`config.mk`:
```
export PLATFORM = asap7
export DESIGN_NAME = booth_pp_gen
export DESIGN_NICKNAME = d
export VERILOG_FILES = /design/src/rtl/booth_pp_gen.sv
export SDC_FILE = /design/constraint.sdc
export NUM_CORES = 1
export LEC_CHECK = 0
export ABC_AREA = 1
export BUFFER_PORTS_ARGS = -buffer_cell BUFx4_ASAP7_75t_R
export CORE_MARGIN = 1
export CORE_UTILIZATION = 50
export CORNER = TC
export CTS_CLUSTER_DIAMETER = 15
export DETAILED_ROUTE_END_ITERATION = 8
export GPL_TIMING_DRIVEN = 0
export PLACE_DENSITY = 0.69
export SLEW_MARGIN = 20
export SYNTH_ARGS = -nofsm -noshare
export SYNTH_HDL_FRONTEND = slang
export SYNTH_SLANG_ARGS = --single-unit
export TNS_END_PERCENT = 10
```
`constraint.sdc`:
```
# times in ps, capacitances in fF
create_clock -name clk -period 340 [get_ports clk]
set_clock_uncertainty 10 [all_clocks]
set_input_delay 51 -clock clk [delete_from_list [all_inputs] [get_ports clk]]
set_output_delay 51 -clock clk [all_outputs]
set_load 5 [all_outputs]
```
`src/rtl/booth_pp_gen.sv`:
```
`default_nettype none
// ============================================================================
// Module      : booth_pp_gen
// Description : Radix-4 Booth partial-product generator with a 2-stage
//               valid/ready pipeline feeding wallace_tree. Optional counters
//               are enabled by defining BOOTH_PP_STATS_EN.
// Revision    : 1.0 - initial release
// ============================================================================
module booth_pp_gen #(
    parameter int MBITS = 12,
    parameter int NBITS = 8
) (
    input  logic             clk,
    input  logic             rst_n,
    input  logic             flush,
    input  logic             in_valid,
    output logic             in_ready,
    input  logic [MBITS-1:0] a,
    input  logic [NBITS-1:0] b,
    output logic             out_valid,
    input  logic             out_ready,
    output logic [MBITS:0]   pp0,
    output logic [MBITS:0]   pp1,
    output logic [MBITS:0]   pp2,
    output logic [MBITS:0]   pp3,
    output logic [NBITS/2-1:0] neg
`ifdef BOOTH_PP_STATS_EN
    ,
    output logic [15:0]      op_count,
    output logic             stall_seen
`endif
);

    localparam int NPP = NBITS / 2;

    logic [NBITS:0]   w_b_ext;
    logic [NPP-1:0]   w_one;
    logic [NPP-1:0]   w_two;
    logic [NPP-1:0]   w_neg;
    logic             w_s2_adv;
    logic             w_s1_adv;
    logic [MBITS:0]   w_pp [NPP];

    logic             r_s1_valid;
    logic [MBITS-1:0] r_a;
    logic [NPP-1:0]   r_one;
    logic [NPP-1:0]   r_two;
    logic [NPP-1:0]   r_neg;
    logic             r_out_valid;
    logic [MBITS:0]   r_pp [NPP];
    logic [NPP-1:0]   r_pp_neg;

    assign w_b_ext  = {b, 1'b0};
    assign w_s2_adv = !r_out_valid || out_ready;
    assign w_s1_adv = !r_s1_valid || w_s2_adv;
    assign in_ready = w_s1_adv;

    // Digit select: one/two pick |d|, neg is set only for 100/101/110 (111 is zero).
    generate
        for (genvar gi = 0; gi < NPP; gi++) begin : g_enc
            logic [2:0] w_trip;
            assign w_trip    = w_b_ext[2*gi+2 -: 3];
            assign w_one[gi] = w_trip[0] ^ w_trip[1];
            assign w_two[gi] = (w_trip == 3'b011) || (w_trip == 3'b100);
            assign w_neg[gi] = w_trip[2] && !(w_trip[1] && w_trip[0]);
        end
    endgenerate

    generate
        for (genvar gi = 0; gi < NPP; gi++) begin : g_pp
            logic [MBITS:0] w_mag;
            assign w_mag = r_two[gi] ? {r_a, 1'b0} : {r_a[MBITS-1], r_a};
            assign w_pp[gi] = !(r_one[gi] || r_two[gi]) ? '0 :
                              r_neg[gi] ? ~w_mag : w_mag;
        end
    endgenerate

    always_ff @(posedge clk or negedge rst_n) begin
        if (!rst_n) begin
            r_s1_valid <= 1'b0;
            r_a        <= '0;
            r_one      <= '0;
            r_two      <= '0;
            r_neg      <= '0;
        end else if (flush) begin
            r_s1_valid <= 1'b0;
        end else if (w_s1_adv) begin
            r_s1_valid <= in_valid;
            if (in_valid) begin
                r_a   <= a;
                r_one <= w_one;
                r_two <= w_two;
                r_neg <= w_neg;
            end
        end
    end

    always_ff @(posedge clk or negedge rst_n) begin
        if (!rst_n) begin
            r_out_valid <= 1'b0;
            r_pp_neg    <= '0;
            for (int i = 0; i < NPP; i++) begin
                r_pp[i] <= '0;
            end
        end else if (flush) begin
            r_out_valid <= 1'b0;
        end else if (w_s2_adv) begin
            r_out_valid <= r_s1_valid;
            if (r_s1_valid) begin
                r_pp_neg <= r_neg;
                for (int i = 0; i < NPP; i++) begin
                    r_pp[i] <= w_pp[i];
                end
            end
        end
    end

    assign out_valid = r_out_valid;
    assign pp0       = r_pp[0];
    assign pp1       = r_pp[1];
    assign pp2       = r_pp[2];
    assign pp3       = r_pp[3];
    assign neg       = r_pp_neg;

`ifdef BOOTH_PP_STATS_EN
    logic [15:0] r_op_count;
    logic        r_stall_seen;

    always_ff @(posedge clk or negedge rst_n) begin
        if (!rst_n) begin
            r_op_count   <= '0;
            r_stall_seen <= 1'b0;
        end else begin
            if (r_out_valid && out_ready) begin
                r_op_count <= r_op_count + 16'd1;
            end
            if (r_out_valid && !out_ready) begin
                r_stall_seen <= 1'b1;
            end
        end
    end

    assign op_count   = r_op_count;
    assign stall_seen = r_stall_seen;
`endif

endmodule
`default_nettype wire

```
# Word-level counts from Yosys, hierarchy flattened
# Cells that the tools add are included.
# W data, S select, Z words.
[op_classes]
eq_ne = 7
n_shift = 0
n_addsub = 0
order_cmp = 0
reduce_logical = 24
div_mod_pow = 0
n_bitwise = 8
mux = 16
multipliers = 0
[op_table]
columns = ["cell", "count"]
rows = [
  ["$mux W13", 8],
  ["$not A13 Y13", 4],
  ["$mux W12", 4],
  ["$eq A3 B2 Y1 const B", 3],
  ["$eq A3 B3 Y1 const B", 3],
  ["$logic_or A1 B1 Y1", 9],
  ["$logic_and A1 B1 Y1", 6],
  ["$reduce_and A3 Y1", 2],
  ["$logic_not A1 Y1", 5],
  ["$mux W1", 4],
  ["$reduce_bool A2 Y1", 2],
  ["$xor A1 B1 Y1", 3],
  ["$eq A2 B2 Y1 const B", 1],
  ["$not A1 Y1", 1],
]
[totals]
latch_bits = 0
ff_bits = 82
output_inout_bits = 58
romBits = 0
mem_bits_rw = 0
wordCells = 66
input_bits = 25
n_memories = 0

# Depth between registers and ports, before layout
# Gate-level depths: netlist of run 1.
[logic_depth]
word_depth = 5
ltp_mapped = 7
depth_no_buf = 5

# Least setup slack after synthesis of run 1
# Ideal clock, no wire load.
[synth_timing]
path_type = "register -> register"
startpoint = "register r_out_valid, in the netlist out_valid"
endpoint = "register r_a[1]"
n_path_buf = 1
setup_time_ps = 23.8
setup_slack_ps = 98.4
path_stages_with_launch = 7
t_arrival_ps = 207.8
required_time_ps = 306.2
synth_period_minus_slack_ps = 241.6
cell_sequence = "DFFASRHQNx1 -> NOR2x2 -> NAND2x2 -> NAND2x2 -> BUFx12f -> NAND2x1 -> OAI21x1"
[synth_between]
elab_chain_len = 4
[synth_lines]
columns = ["item", "line_no", "source"]
rows = [
  ["from (decl)", "49", "logic r_out_valid;"],
  ["from (signal assigned)", "108", "r_out_valid <= r_s1_valid;"],
  ["$logic_not A1 Y1", "54", "assign w_s2_adv = !r_out_valid || out_ready;"],
  ["$logic_or A1 B1 Y1", "54", ""],
  ["$logic_or A1 B1 Y1", "55", "assign w_s1_adv = !r_s1_valid || w_s2_adv;"],
  ["named net in_ready", "17", "output logic in_ready,"],
  ["$reduce_and A3 Y1 (no source line)", "n/a", ""],
  ["to (signal assigned)", "81", "r_a <= '0;"],
  ["to (signal assigned)", "90", "r_a <= a;"],
  ["to (decl)", "45", "logic [MBITS-1:0] r_a;"],
]
# The timed path passes the listed nets, and every way through them passes these cells.
# A chain may end at the register's enable or synchronous reset.

# Final worst setup path of run 1
[layout_timing]
startpoint = "register r_out_valid, in the netlist out_valid"
endpoint = "output port in_ready"
[layout_between]
elab_chain_len = 3
[layout_lines]
columns = ["item", "line_no"]
rows = [
  ["$logic_not A1 Y1", "54"],
  ["$logic_or A1 B1 Y1", "54"],
  ["$logic_or A1 B1 Y1", "55"],
  ["to (decl)", "17"],
]
# No other way between the ends.

==> flow_metrics.env, run 1 <==
export IMPL_synth_area_um2=91.81
export IMPL_slew_headroom_pct=29.40
export IMPL_synth_ff_type="DFFASRHQNx1"
export IMPL_seq_area_frac_synth_pct=33.86
export IMPL_globalRouteOverflowTotal=0
export IMPL_io_buffers=81
export IMPL_yosys_top_cells_area="DFFASRHQNx1 (34%), OAI21x1 (21%), NOR2x1 (13%)"
export IMPL_fmax_ghz=3.512
export IMPL_rsz0062_at_grt="false"
export IMPL_worst_slew_pin_slew_ps=225.9
export IMPL_die_h_um=15.55
export IMPL_route_m3_wl_um=1071
export IMPL_clock_sinks=82
export IMPL_fin_crit_ps=284.7
export IMPL_ioPinCount=83
export IMPL_grt_pass1_wl_um=3376
export IMPL_synth_area_leader_cell="DFFASRHQNx1"
export IMPL_final_core_util_pct=61.07
export IMPL_cts_buffers=9
export IMPL_cap_violations=0
export IMPL_setup_violations=0
export IMPL_die_w_um=15.55
export IMPL_coreArea_um2=178.6
export IMPL_cp_end_kind="primary output"
export IMPL_wl_m4_um=172
export IMPL_cts_tree="built"
export IMPL_crit_family="flip-flops"
export IMPL_grt_pass1_vias=6501
export IMPL_crit_slowest_cell="DFFASRHQNx1"
export IMPL_synth_most_common_cell="OAI21x1"
export IMPL_outcome="completed"
export IMPL_clkLatencyLatePin_ps=66
export IMPL_vias=6826
export IMPL_setup_tns_ps=0
export IMPL_htreeDepth=3
export IMPL_period_share_pct=83.74
export IMPL_synth_top_area_share_pct=33.86
export IMPL_rows=49
export IMPL_drc_errors=0
export IMPL_hp_class="in2async"
export IMPL_layout_drive_gt1_share_pct=25.53
export IMPL_start_util_pct=51.40
export IMPL_nFillCells=1008
export IMPL_async_flop_share_pct=100.0
export IMPL_wl_um=2146
export IMPL_clkTransAtPathRegs_ps=26
export IMPL_dp_hpwl_um=1616
export IMPL_seq_area_um2=31.08
export IMPL_irDropWorstVdd_v=0.002622
export IMPL_syn_to_final_growth_pct=18.80
export IMPL_postCtsHoldBufs=10
export IMPL_firstDrtPassIters=4
export IMPL_clock_path_buffers=2
export IMPL_via_per_inst=6.526
export IMPL_nets=968
export IMPL_synthCells=758
export IMPL_worstSetupStartpointType="register"
export IMPL_multiInputGateArea_um2=50.59
export IMPL_avgSynthCellArea_um2=0.1211
export IMPL_crit_arrival_ps=224
export IMPL_cts_root_buffer="BUFx4"
export IMPL_grt_total_usage_pct=11.01
export IMPL_diodes=0
export IMPL_postCtsSetupBuffers=0
export IMPL_p_per_area_mw_per_mm2=11020
export IMPL_required_ps=279
export IMPL_dieArea_um2=241.8
export IMPL_routabilityCongestion=0.5568
export IMPL_path_max_fanout=5
export IMPL_ant_nets=0
export IMPL_criticalPathCategory="reg2out"
export IMPL_ys_seq_elements=82
export IMPL_power_leakage_uw=0.07585
export IMPL_drt_iter0_drc=165
export IMPL_yosys_warnings=1
export IMPL_crit_chain="NOR2x2 > NAND2x2 > BUFx4"
export IMPL_synth_cell_types=22
export IMPL_crit_buf_inv=1
export IMPL_wl_per_cell_um=2.052
export IMPL_grt_max_degree=83
export IMPL_slowest_delay_ps=71
export IMPL_hold_viol_final=0
export IMPL_cts_resized=0
export IMPL_slew_violations=0
export IMPL_wl_m2_um=847
export IMPL_synth_commonest_cells="OAI21x1 (169), NOR2x1 (134), INVx1 (100)"
==> area by class of cell <==
type	count	area share, %
multi-input cells	508	46.38
inverters	103	4.184
tie cells	82	3.288
repair buffers	93	8.381
well taps	98	2.620
clock inverters	3	0.2272
plain buffers	64	5.066
flip-flops and latches	82	28.50
clock buffers	13	1.350
==> registers in the layout, summed over array words and instances (netlist names) <==
name        flops
r_two           4
r_a            12
r_neg           4
pp1            13
neg             4
pp0            13
r_s1_valid      1
r_one           4
pp3            13
out_valid       1
pp2            13
==> worst paths after layout <==
kind | endpoint | slack, ps | start | depth (start not counted)
worst min register to register | pp2[0] | 57 | pp2[0] | 2
worst max register to register | pp1[10] | 72 | out_valid | 6
worst min-delay path | r_s1_valid | 1 | rst_n | 1
worst max-delay path | in_ready | 55 | out_valid | 3
max in group asynchronous | r_a[3] | 254 | rst_n | 1
min in group clk | r_two[0] | 4 | b[0] | 3
==> stage by stage <==
step           hold slack, ps  power (uW)  cell area [um^2]  setup slack (ps)  cells
3_3_place_gp            57.89        1016             106.5             71.91   1018
4_1_cts               0.01860        1206             108.9             52.12   1044
3_5_place_dp            58.82        1023             106.5             67.36   1018
2_1_floorplan           19.84       861.2             95.35             98.40    839
6_report                1.220        1202             109.1             55.28   1046
5_1_grt               0.09386        1245             109.1             44.89   1046
==> metal layers <==
layer  global-route usage, %  part of all wire, %
M5                     2.771                  2.5
M4                     2.069                  8.0
M6                         0                    0
M7                         0                    0
M2                     26.12                   39
M3                     22.59                   50
==> cell families after synthesis <==
| logic type | Yosys count | share of synthesized area, % |
|---|---|---|
| simple gates | 267 | 25.84 |
| compound gates | 230 | 27.35 |
| buf+inv | 167 | 10.99 |
| flops | 82 | 33.86 |
| xor+xnor | 11 | 1.922 |
| other cells | 1 | 0.04764 |
==> placed cells by master (no fill, tap or decap) <==
cell type	n
XOR2x2	4
BUFx6f	3
INVx2	2
NAND2x2	3
BUFx4	90
BUFx2	57
OA21x2	4
AND3x1	4
NOR2x2	2
NAND2x1	77
BUFx12f	2
AO21x1	57
NOR2x1	134
BUFx3	15
NAND3x1	1
TIEHIx1	82
BUFx4f	1
AND2x2	46
BUFx10	2
OAI21x1	169
INVx5	1
XNOR2x2	7
DFFASRHQNx1	82
INVx1	100
INVx3	3
==> report_power, final <==
group          switching [uW]  leakage [uW]  internal [uW]
Combinational             400        0.0602            265
Clock                     102       0.00211           82.2
Sequential               37.0        0.0135            315
Note: power is estimated with default switching activity, not from simulation.
==> run 2, diff against run 1 <==
Settings changed: PLACE_DENSITY 0.69 to 0.71.
Clock period 340 ps to 260 ps, I/O delays scaled along.
==> flow_metrics.env, run 2 (synthesized netlist as in run 1, its figures left out) <==
export IMPL_wl_m4_um=176
export IMPL_grt_max_degree=83
export IMPL_power_leakage_uw=0.08028
export IMPL_via_per_inst=6.505
export IMPL_ant_nets=0
export IMPL_dp_hpwl_um=1605
export IMPL_cp_startpoint="out_valid"
export IMPL_die_h_um=15.55
export IMPL_period_share_pct=98.29
export IMPL_wl_per_cell_um=1.970
export IMPL_slew_violations=0
export IMPL_ioPinCount=83
export IMPL_clkLatencyLatePin_ps=66
export IMPL_holdWs_ps=-1.032
export IMPL_worst_slew_pin_slew_ps=233.1
export IMPL_slowest_delay_ps=70
export IMPL_globalRouteOverflowTotal=0
export IMPL_start_util_pct=51.40
export IMPL_rsz0062_at_grt="true"
export IMPL_worstSetupStartpointType="register"
export IMPL_hold_viol_final=1
export IMPL_diodes=0
export IMPL_wl_um=2120
export IMPL_vias=6999
export IMPL_nets=998
export IMPL_drc_errors=0
export IMPL_coreArea_um2=178.6
export IMPL_slew_headroom_pct=27.16
export IMPL_crit_family="flip-flops"
export IMPL_setup_tns_ps=0
export IMPL_rows=49
export IMPL_die_w_um=15.55
export IMPL_switching_power_uw=712.7
export IMPL_crit_arrival_ps=207
export IMPL_grt_total_usage_pct=10.84
export IMPL_route_m3_wl_um=1084
export IMPL_cts_tree="built"
export IMPL_irDropWorstVdd_v=0.003658
export IMPL_fmax_ghz=3.913
export IMPL_crit_chain="NOR2x2 > NAND2x2 > BUFx6f"
export IMPL_required_ps=211
export IMPL_cts_root_buffer="BUFx4"
export IMPL_clock_path_buffers=2
export IMPL_cts_buffers=9
export IMPL_r2r_setup_slack_ps=7
export IMPL_dieArea_um2=241.8
export IMPL_layout_commonest_cell="OAI21x1"
export IMPL_clkTransAtPathRegs_ps=27
export IMPL_criticalPathCategory="reg2out"
export IMPL_grt_pass1_wl_um=3325
export IMPL_clockPowerShare_pct=15.8
export IMPL_hp_class="in2async"
export IMPL_crit_buf_inv=1
export IMPL_sequentialPowerShare_pct=28.9
export IMPL_violations="negative hold slack"
export IMPL_layout_drive_gt1_share_pct=27.91
export IMPL_clock_sinks=82
export IMPL_p_per_area_mw_per_mm2=14180
export IMPL_drt_iter0_drc=134
export IMPL_r2r_cells=7
export IMPL_endpoint="in_ready"
export IMPL_io_buffers=81
export IMPL_crit_slowest_cell="DFFASRHQNx1"
export IMPL_comb_power_share_pct=55.2
export IMPL_reg2reg_to="pp2[9]"
export IMPL_syn_to_final_growth_pct=22.20
export IMPL_outcome="finished with violations"
export IMPL_cp_end_kind="primary output"
export IMPL_reg2reg_from="r_two[2]"
export IMPL_routabilityCongestion=0.5549
export IMPL_wl_m2_um=798
export IMPL_p_int_uw=878.5
export IMPL_final_cell_mix="OAI21x1 (169), NOR2x1 (134), INVx1 (99)"
export IMPL_firstDrtPassIters=3
export IMPL_path_max_fanout=4
export IMPL_grt_pass1_vias=6463
export IMPL_path_depth=3
export IMPL_setup_violations=0
export IMPL_fin_crit_ps=255.6
export IMPL_htreeDepth=3
export IMPL_swShare_pct=44.79
export IMPL_cap_violations=0
==> run 2: changes by cell type in the layout (fill, tap and decap cells not counted), sizes merged <==
cell and change:
NAND2 +1, CKINVDC +1, BUF +28
==> run 2: how the worst min path moves through the flow <==
stage	endpoint	slack [ps]	depth (start not counted)
finish	out_valid	-1	2
global route	r_a[2]	0.05	4
CTS	r_a[11]	0.2	4
detailed placement	r_two[0]	50	2
global placement	r_two[0]	50	2
floorplan	neg[0]	8	0
==> run 2: layout make-up <==
class	count	area (um^2)
buffer	64	5.730
multi-input combinational	509	50.74
clock inverter	4	0.5832
sequential	82	31.08
timing repair buffer	122	11.56
tap	98	2.858
fill	1031	66.41
inverter	103	4.578
tie	82	3.587
clock buffer	12	1.473
==> run 2: what timing repair did <==
action                     CTS  global route
pin swaps                    4             4
hold buffers                25             6
gates cloned                 0             1
setup endpoints to repair   15            69
setup buffers                4             6
gates resized for setup      6             7
hold endpoints to repair    27             6
==> run 2: layer usage <==
metal	part of all wire (%)	global-route usage [%]	vias up
M1	-	-	2693
M2	38	25.02	3842
M3	51	22.46	401
M4	8.3	2.134	61
M5	2.9	3.090	2
M6	0	0	0
M7	0	0	-
==> run 2: metrics by stage <==
step / instance area, um^2 / setup WS (ps) / std cells / util (%) / total power (uW)
global route: 112.2 / -5.013 / 1076 / 62.82 / 1647
CTS: 110.9 / -1.380 / 1063 / 62.08 / 1591
floorplan: 95.35 / 18.40 / 839 / - / 1126
global placement: 106.5 / -0.6768 / 1018 / 59.62 / 1327
finish: 112.2 / 4.444 / 1076 / 62.82 / 1591
detailed placement: 106.5 / -4.809 / 1018 / 59.62 / 1337
==> run 2: power groups by stage <==
stage	Sequential, uW	Combinational (uW)	Clock (uW)
after floorplan	461	665	0
after global placement	469	859	0
after CTS	461	876	254
final	461	879	252
after global routing	466	915	266
after detailed placement	471	866	0
==> run 3, diff against run 2 <==
Settings changed: ABC_AREA 1 to not set, CAP_MARGIN set to 20, CORE_MARGIN 1 to 1.2, PLACE_DENSITY 0.71 to 0.73.
==> flow_metrics.env, run 3 <==
export IMPL_seq_area_frac_synth_pct=44.97
export IMPL_dpl_cell_count=719
export IMPL_crit_arrival_ps=213
export IMPL_grt_total_usage_pct=8.638
export IMPL_hold_viol_final=0
export IMPL_fmax_ghz=3.810
export IMPL_fin_crit_ps=262.5
export IMPL_routabilityCongestion=0.5654
export IMPL_dieArea_um2=200.4
export IMPL_period_share_pct=100.9
export IMPL_wl_per_cell_um=1.793
export IMPL_diodes=0
export IMPL_seq_area_um2=31.08
export IMPL_setup_violations=1
export IMPL_dp_hpwl_um=1003
export IMPL_crit_slowest_cell="DFFASRHQNx1"
export IMPL_drt_iter0_drc=108
export IMPL_grt_max_degree=83
export IMPL_synthCells=472
export IMPL_synth_most_common_cell="DFFASRHQNx1"
export IMPL_ioPinCount=83
export IMPL_crit_family="flip-flops"
export IMPL_synth_top_area_share_pct=44.97
export IMPL_syn_to_final_growth_pct=26.07
export IMPL_vias=4669
export IMPL_async_flop_share_pct=100.0
export IMPL_p_int_uw=915.8
export IMPL_nets=691
export IMPL_clock_sinks=82
export IMPL_synth_cell_types=24
export IMPL_yosys_top_cells_area="DFFASRHQNx1 (45%), XNOR2x2 (12%), OAI22x1 (11%)"
export IMPL_cap_violations=0
export IMPL_layout_drive_gt1_share_pct=42.47
export IMPL_avgSynthCellArea_um2=0.1464
export IMPL_crit_buf_inv=1
export IMPL_globalRouteOverflowTotal=0
export IMPL_nFillCells=718
export IMPL_via_per_inst=6.184
export IMPL_htreeDepth=3
export IMPL_fin_ws_ps=-2.462
export IMPL_slew_headroom_pct=34.67
export IMPL_r2r_setup_slack_ps=5
export IMPL_path_max_fanout=4
export IMPL_criticalPathCategory="reg2out"
export IMPL_rows=42
export IMPL_layout_commonest_cell="BUFx4"
export IMPL_cts_root_buffer="BUFx4"
export IMPL_coreArea_um2=132.3
export IMPL_final_cell_mix="BUFx4 (90), DFFASRHQNx1 (82), TIEHIx1 (82)"
export IMPL_stdcell_count=755
export IMPL_yosys_warnings=1
export IMPL_synth_area_um2=69.12
export IMPL_slew_violations=0
export IMPL_clkTransAtPathRegs_ps=26
export IMPL_ys_seq_elements=82
export IMPL_hp_class="in2async"
export IMPL_worstSetupStartpointType="register"
export IMPL_clockPowerShare_pct=15.2
export IMPL_io_buffers=82
export IMPL_grt_pass1_wl_um=2160
export IMPL_worst_slew_pin_slew_ps=209.0
export IMPL_firstDrtPassIters=3
export IMPL_rsz0062_at_grt="true"
export IMPL_outcome="finished with violations"
export IMPL_crit_chain="OR3x2 > BUFx6f"
export IMPL_synth_commonest_cells="DFFASRHQNx1 (82), INVx1 (75), AO21x1 (68)"
export IMPL_drc_errors=0
export IMPL_cp_end_kind="primary output"
export IMPL_sequentialPowerShare_pct=34.4
export IMPL_holdWs_ps=4.436
export IMPL_start_util_pct=52.26
export IMPL_die_w_um=14.16
export IMPL_ant_nets=0
export IMPL_violations="negative setup slack"
export IMPL_multiInputGateArea_um2=31.30
export IMPL_wl_um=1354
export IMPL_required_ps=211
export IMPL_cts_tree="built"
export IMPL_grt_pass1_vias=4328
export IMPL_synth_ff_type="DFFASRHQNx1"
export IMPL_comb_power_share_pct=50.3
export IMPL_slowest_delay_ps=75
export IMPL_die_h_um=14.16
export IMPL_switching_power_uw=575.8
export IMPL_irDropWorstVdd_v=0.006091
export IMPL_power_leakage_uw=0.06087
export IMPL_swShare_pct=38.60
export IMPL_clkLatencyLatePin_ps=65
export IMPL_synth_area_leader_cell="DFFASRHQNx1"
export IMPL_p_per_area_mw_per_mm2=17120
export IMPL_clock_path_buffers=2
export IMPL_cts_buffers=9
run 3: cell types whose count changed after synthesis, moves of 4 or more:
cell     change
OAI21x1    -169
NOR2x1     -120
NAND2x1     -69
OAI22x1     +52
XNOR2x2     +45
INVx1       -25
BUFx2       -15
AO21x1      +11
BUFx3        -6
OR2x2        +6
AOI21x1      +4
OA211x2      +4
OA21x2       +4
XOR2x2       -4
run 3: final timing paths:
check / start / endpoint / cells after the start
worst max-delay path: out_valid / in_ready / 2
worst min-delay path: rst_n / out_valid / 2
worst max register to register: out_valid / pp1[12] / 5
worst min register to register: pp1[0] / pp1[0] / 1
max in group asynchronous: rst_n / r_a[0] / 2
min in group clk: b[7] / r_two[3] / 3
run 3: power by group through the flow:
| stage | registers [uW] | clock network, uW | logic (uW) |
|---|---|---|---|
| final | 514 | 227 | 751 |
| after detailed placement | 525 | 0 | 747 |
| after floorplan | 514 | 0 | 554 |
| after CTS | 514 | 229 | 754 |
| after global routing | 520 | 242 | 781 |
| after global placement | 522 | 0 | 744 |
run 3: kinds of logic (layout without fill, tap and decap cells):
logic type	Yosys count	count (layout)	synth area share (%)
AO/OA/AOI/OAI	137	137	22.25
flip-flops	82	82	44.97
buffers and inverters	116	234	9.808
XOR/XNOR	52	52	12.06
AND/OR/NAND/NOR	84	84	10.84
other	1	82	0.06328
run 3: layout make-up:
class / count / area share [%]
flip-flops and latches: 82 / 35.67
plain buffers: 40 / 4.383
multi-input cells: 273 / 35.92
repair buffers: 103 / 11.44
clock buffers: 12 / 1.539
clock inverters: 4 / 0.3513
tie cells: 82 / 4.116
inverters: 75 / 3.764
well taps: 84 / 2.811
run 3: through the flow:
stage	instance area (um^2)	util, %	TNS [ps]	total power (uW)	setup slack [ps]
after floorplan	72.67	-	0	1068	9.605
after global placement	83.49	63.12	-322.8	1266	-8.992
after detailed placement	83.49	63.12	-401.3	1272	-11.59
after CTS	86.66	65.52	-7.183	1498	-7.183
after global routing	87.14	65.88	-39.32	1543	-13.02
final	87.14	65.88	-2.462	1492	-2.462
run 3: what timing repair did:
action / CTS / global route
pin swaps: 1 / 3
hold buffers: 18 / 1
gates cloned: 0 / 0
endpoints found under the setup margin: 46 / 65
hold endpoints to repair: 19 / 1
setup buffers: 1 / 1
resized for setup: 13 / 9
run 3: layer usage:
metal  routed length [um]  track usage [%]  vias to the layer above
M7                      0                0                        -
M6                      0                0                        0
M5                     40            2.934                        0
M4                    130            2.166                       56
M3                    681            17.01                      257
M2                    502            20.31                     2547
M1                      -                -                     1809
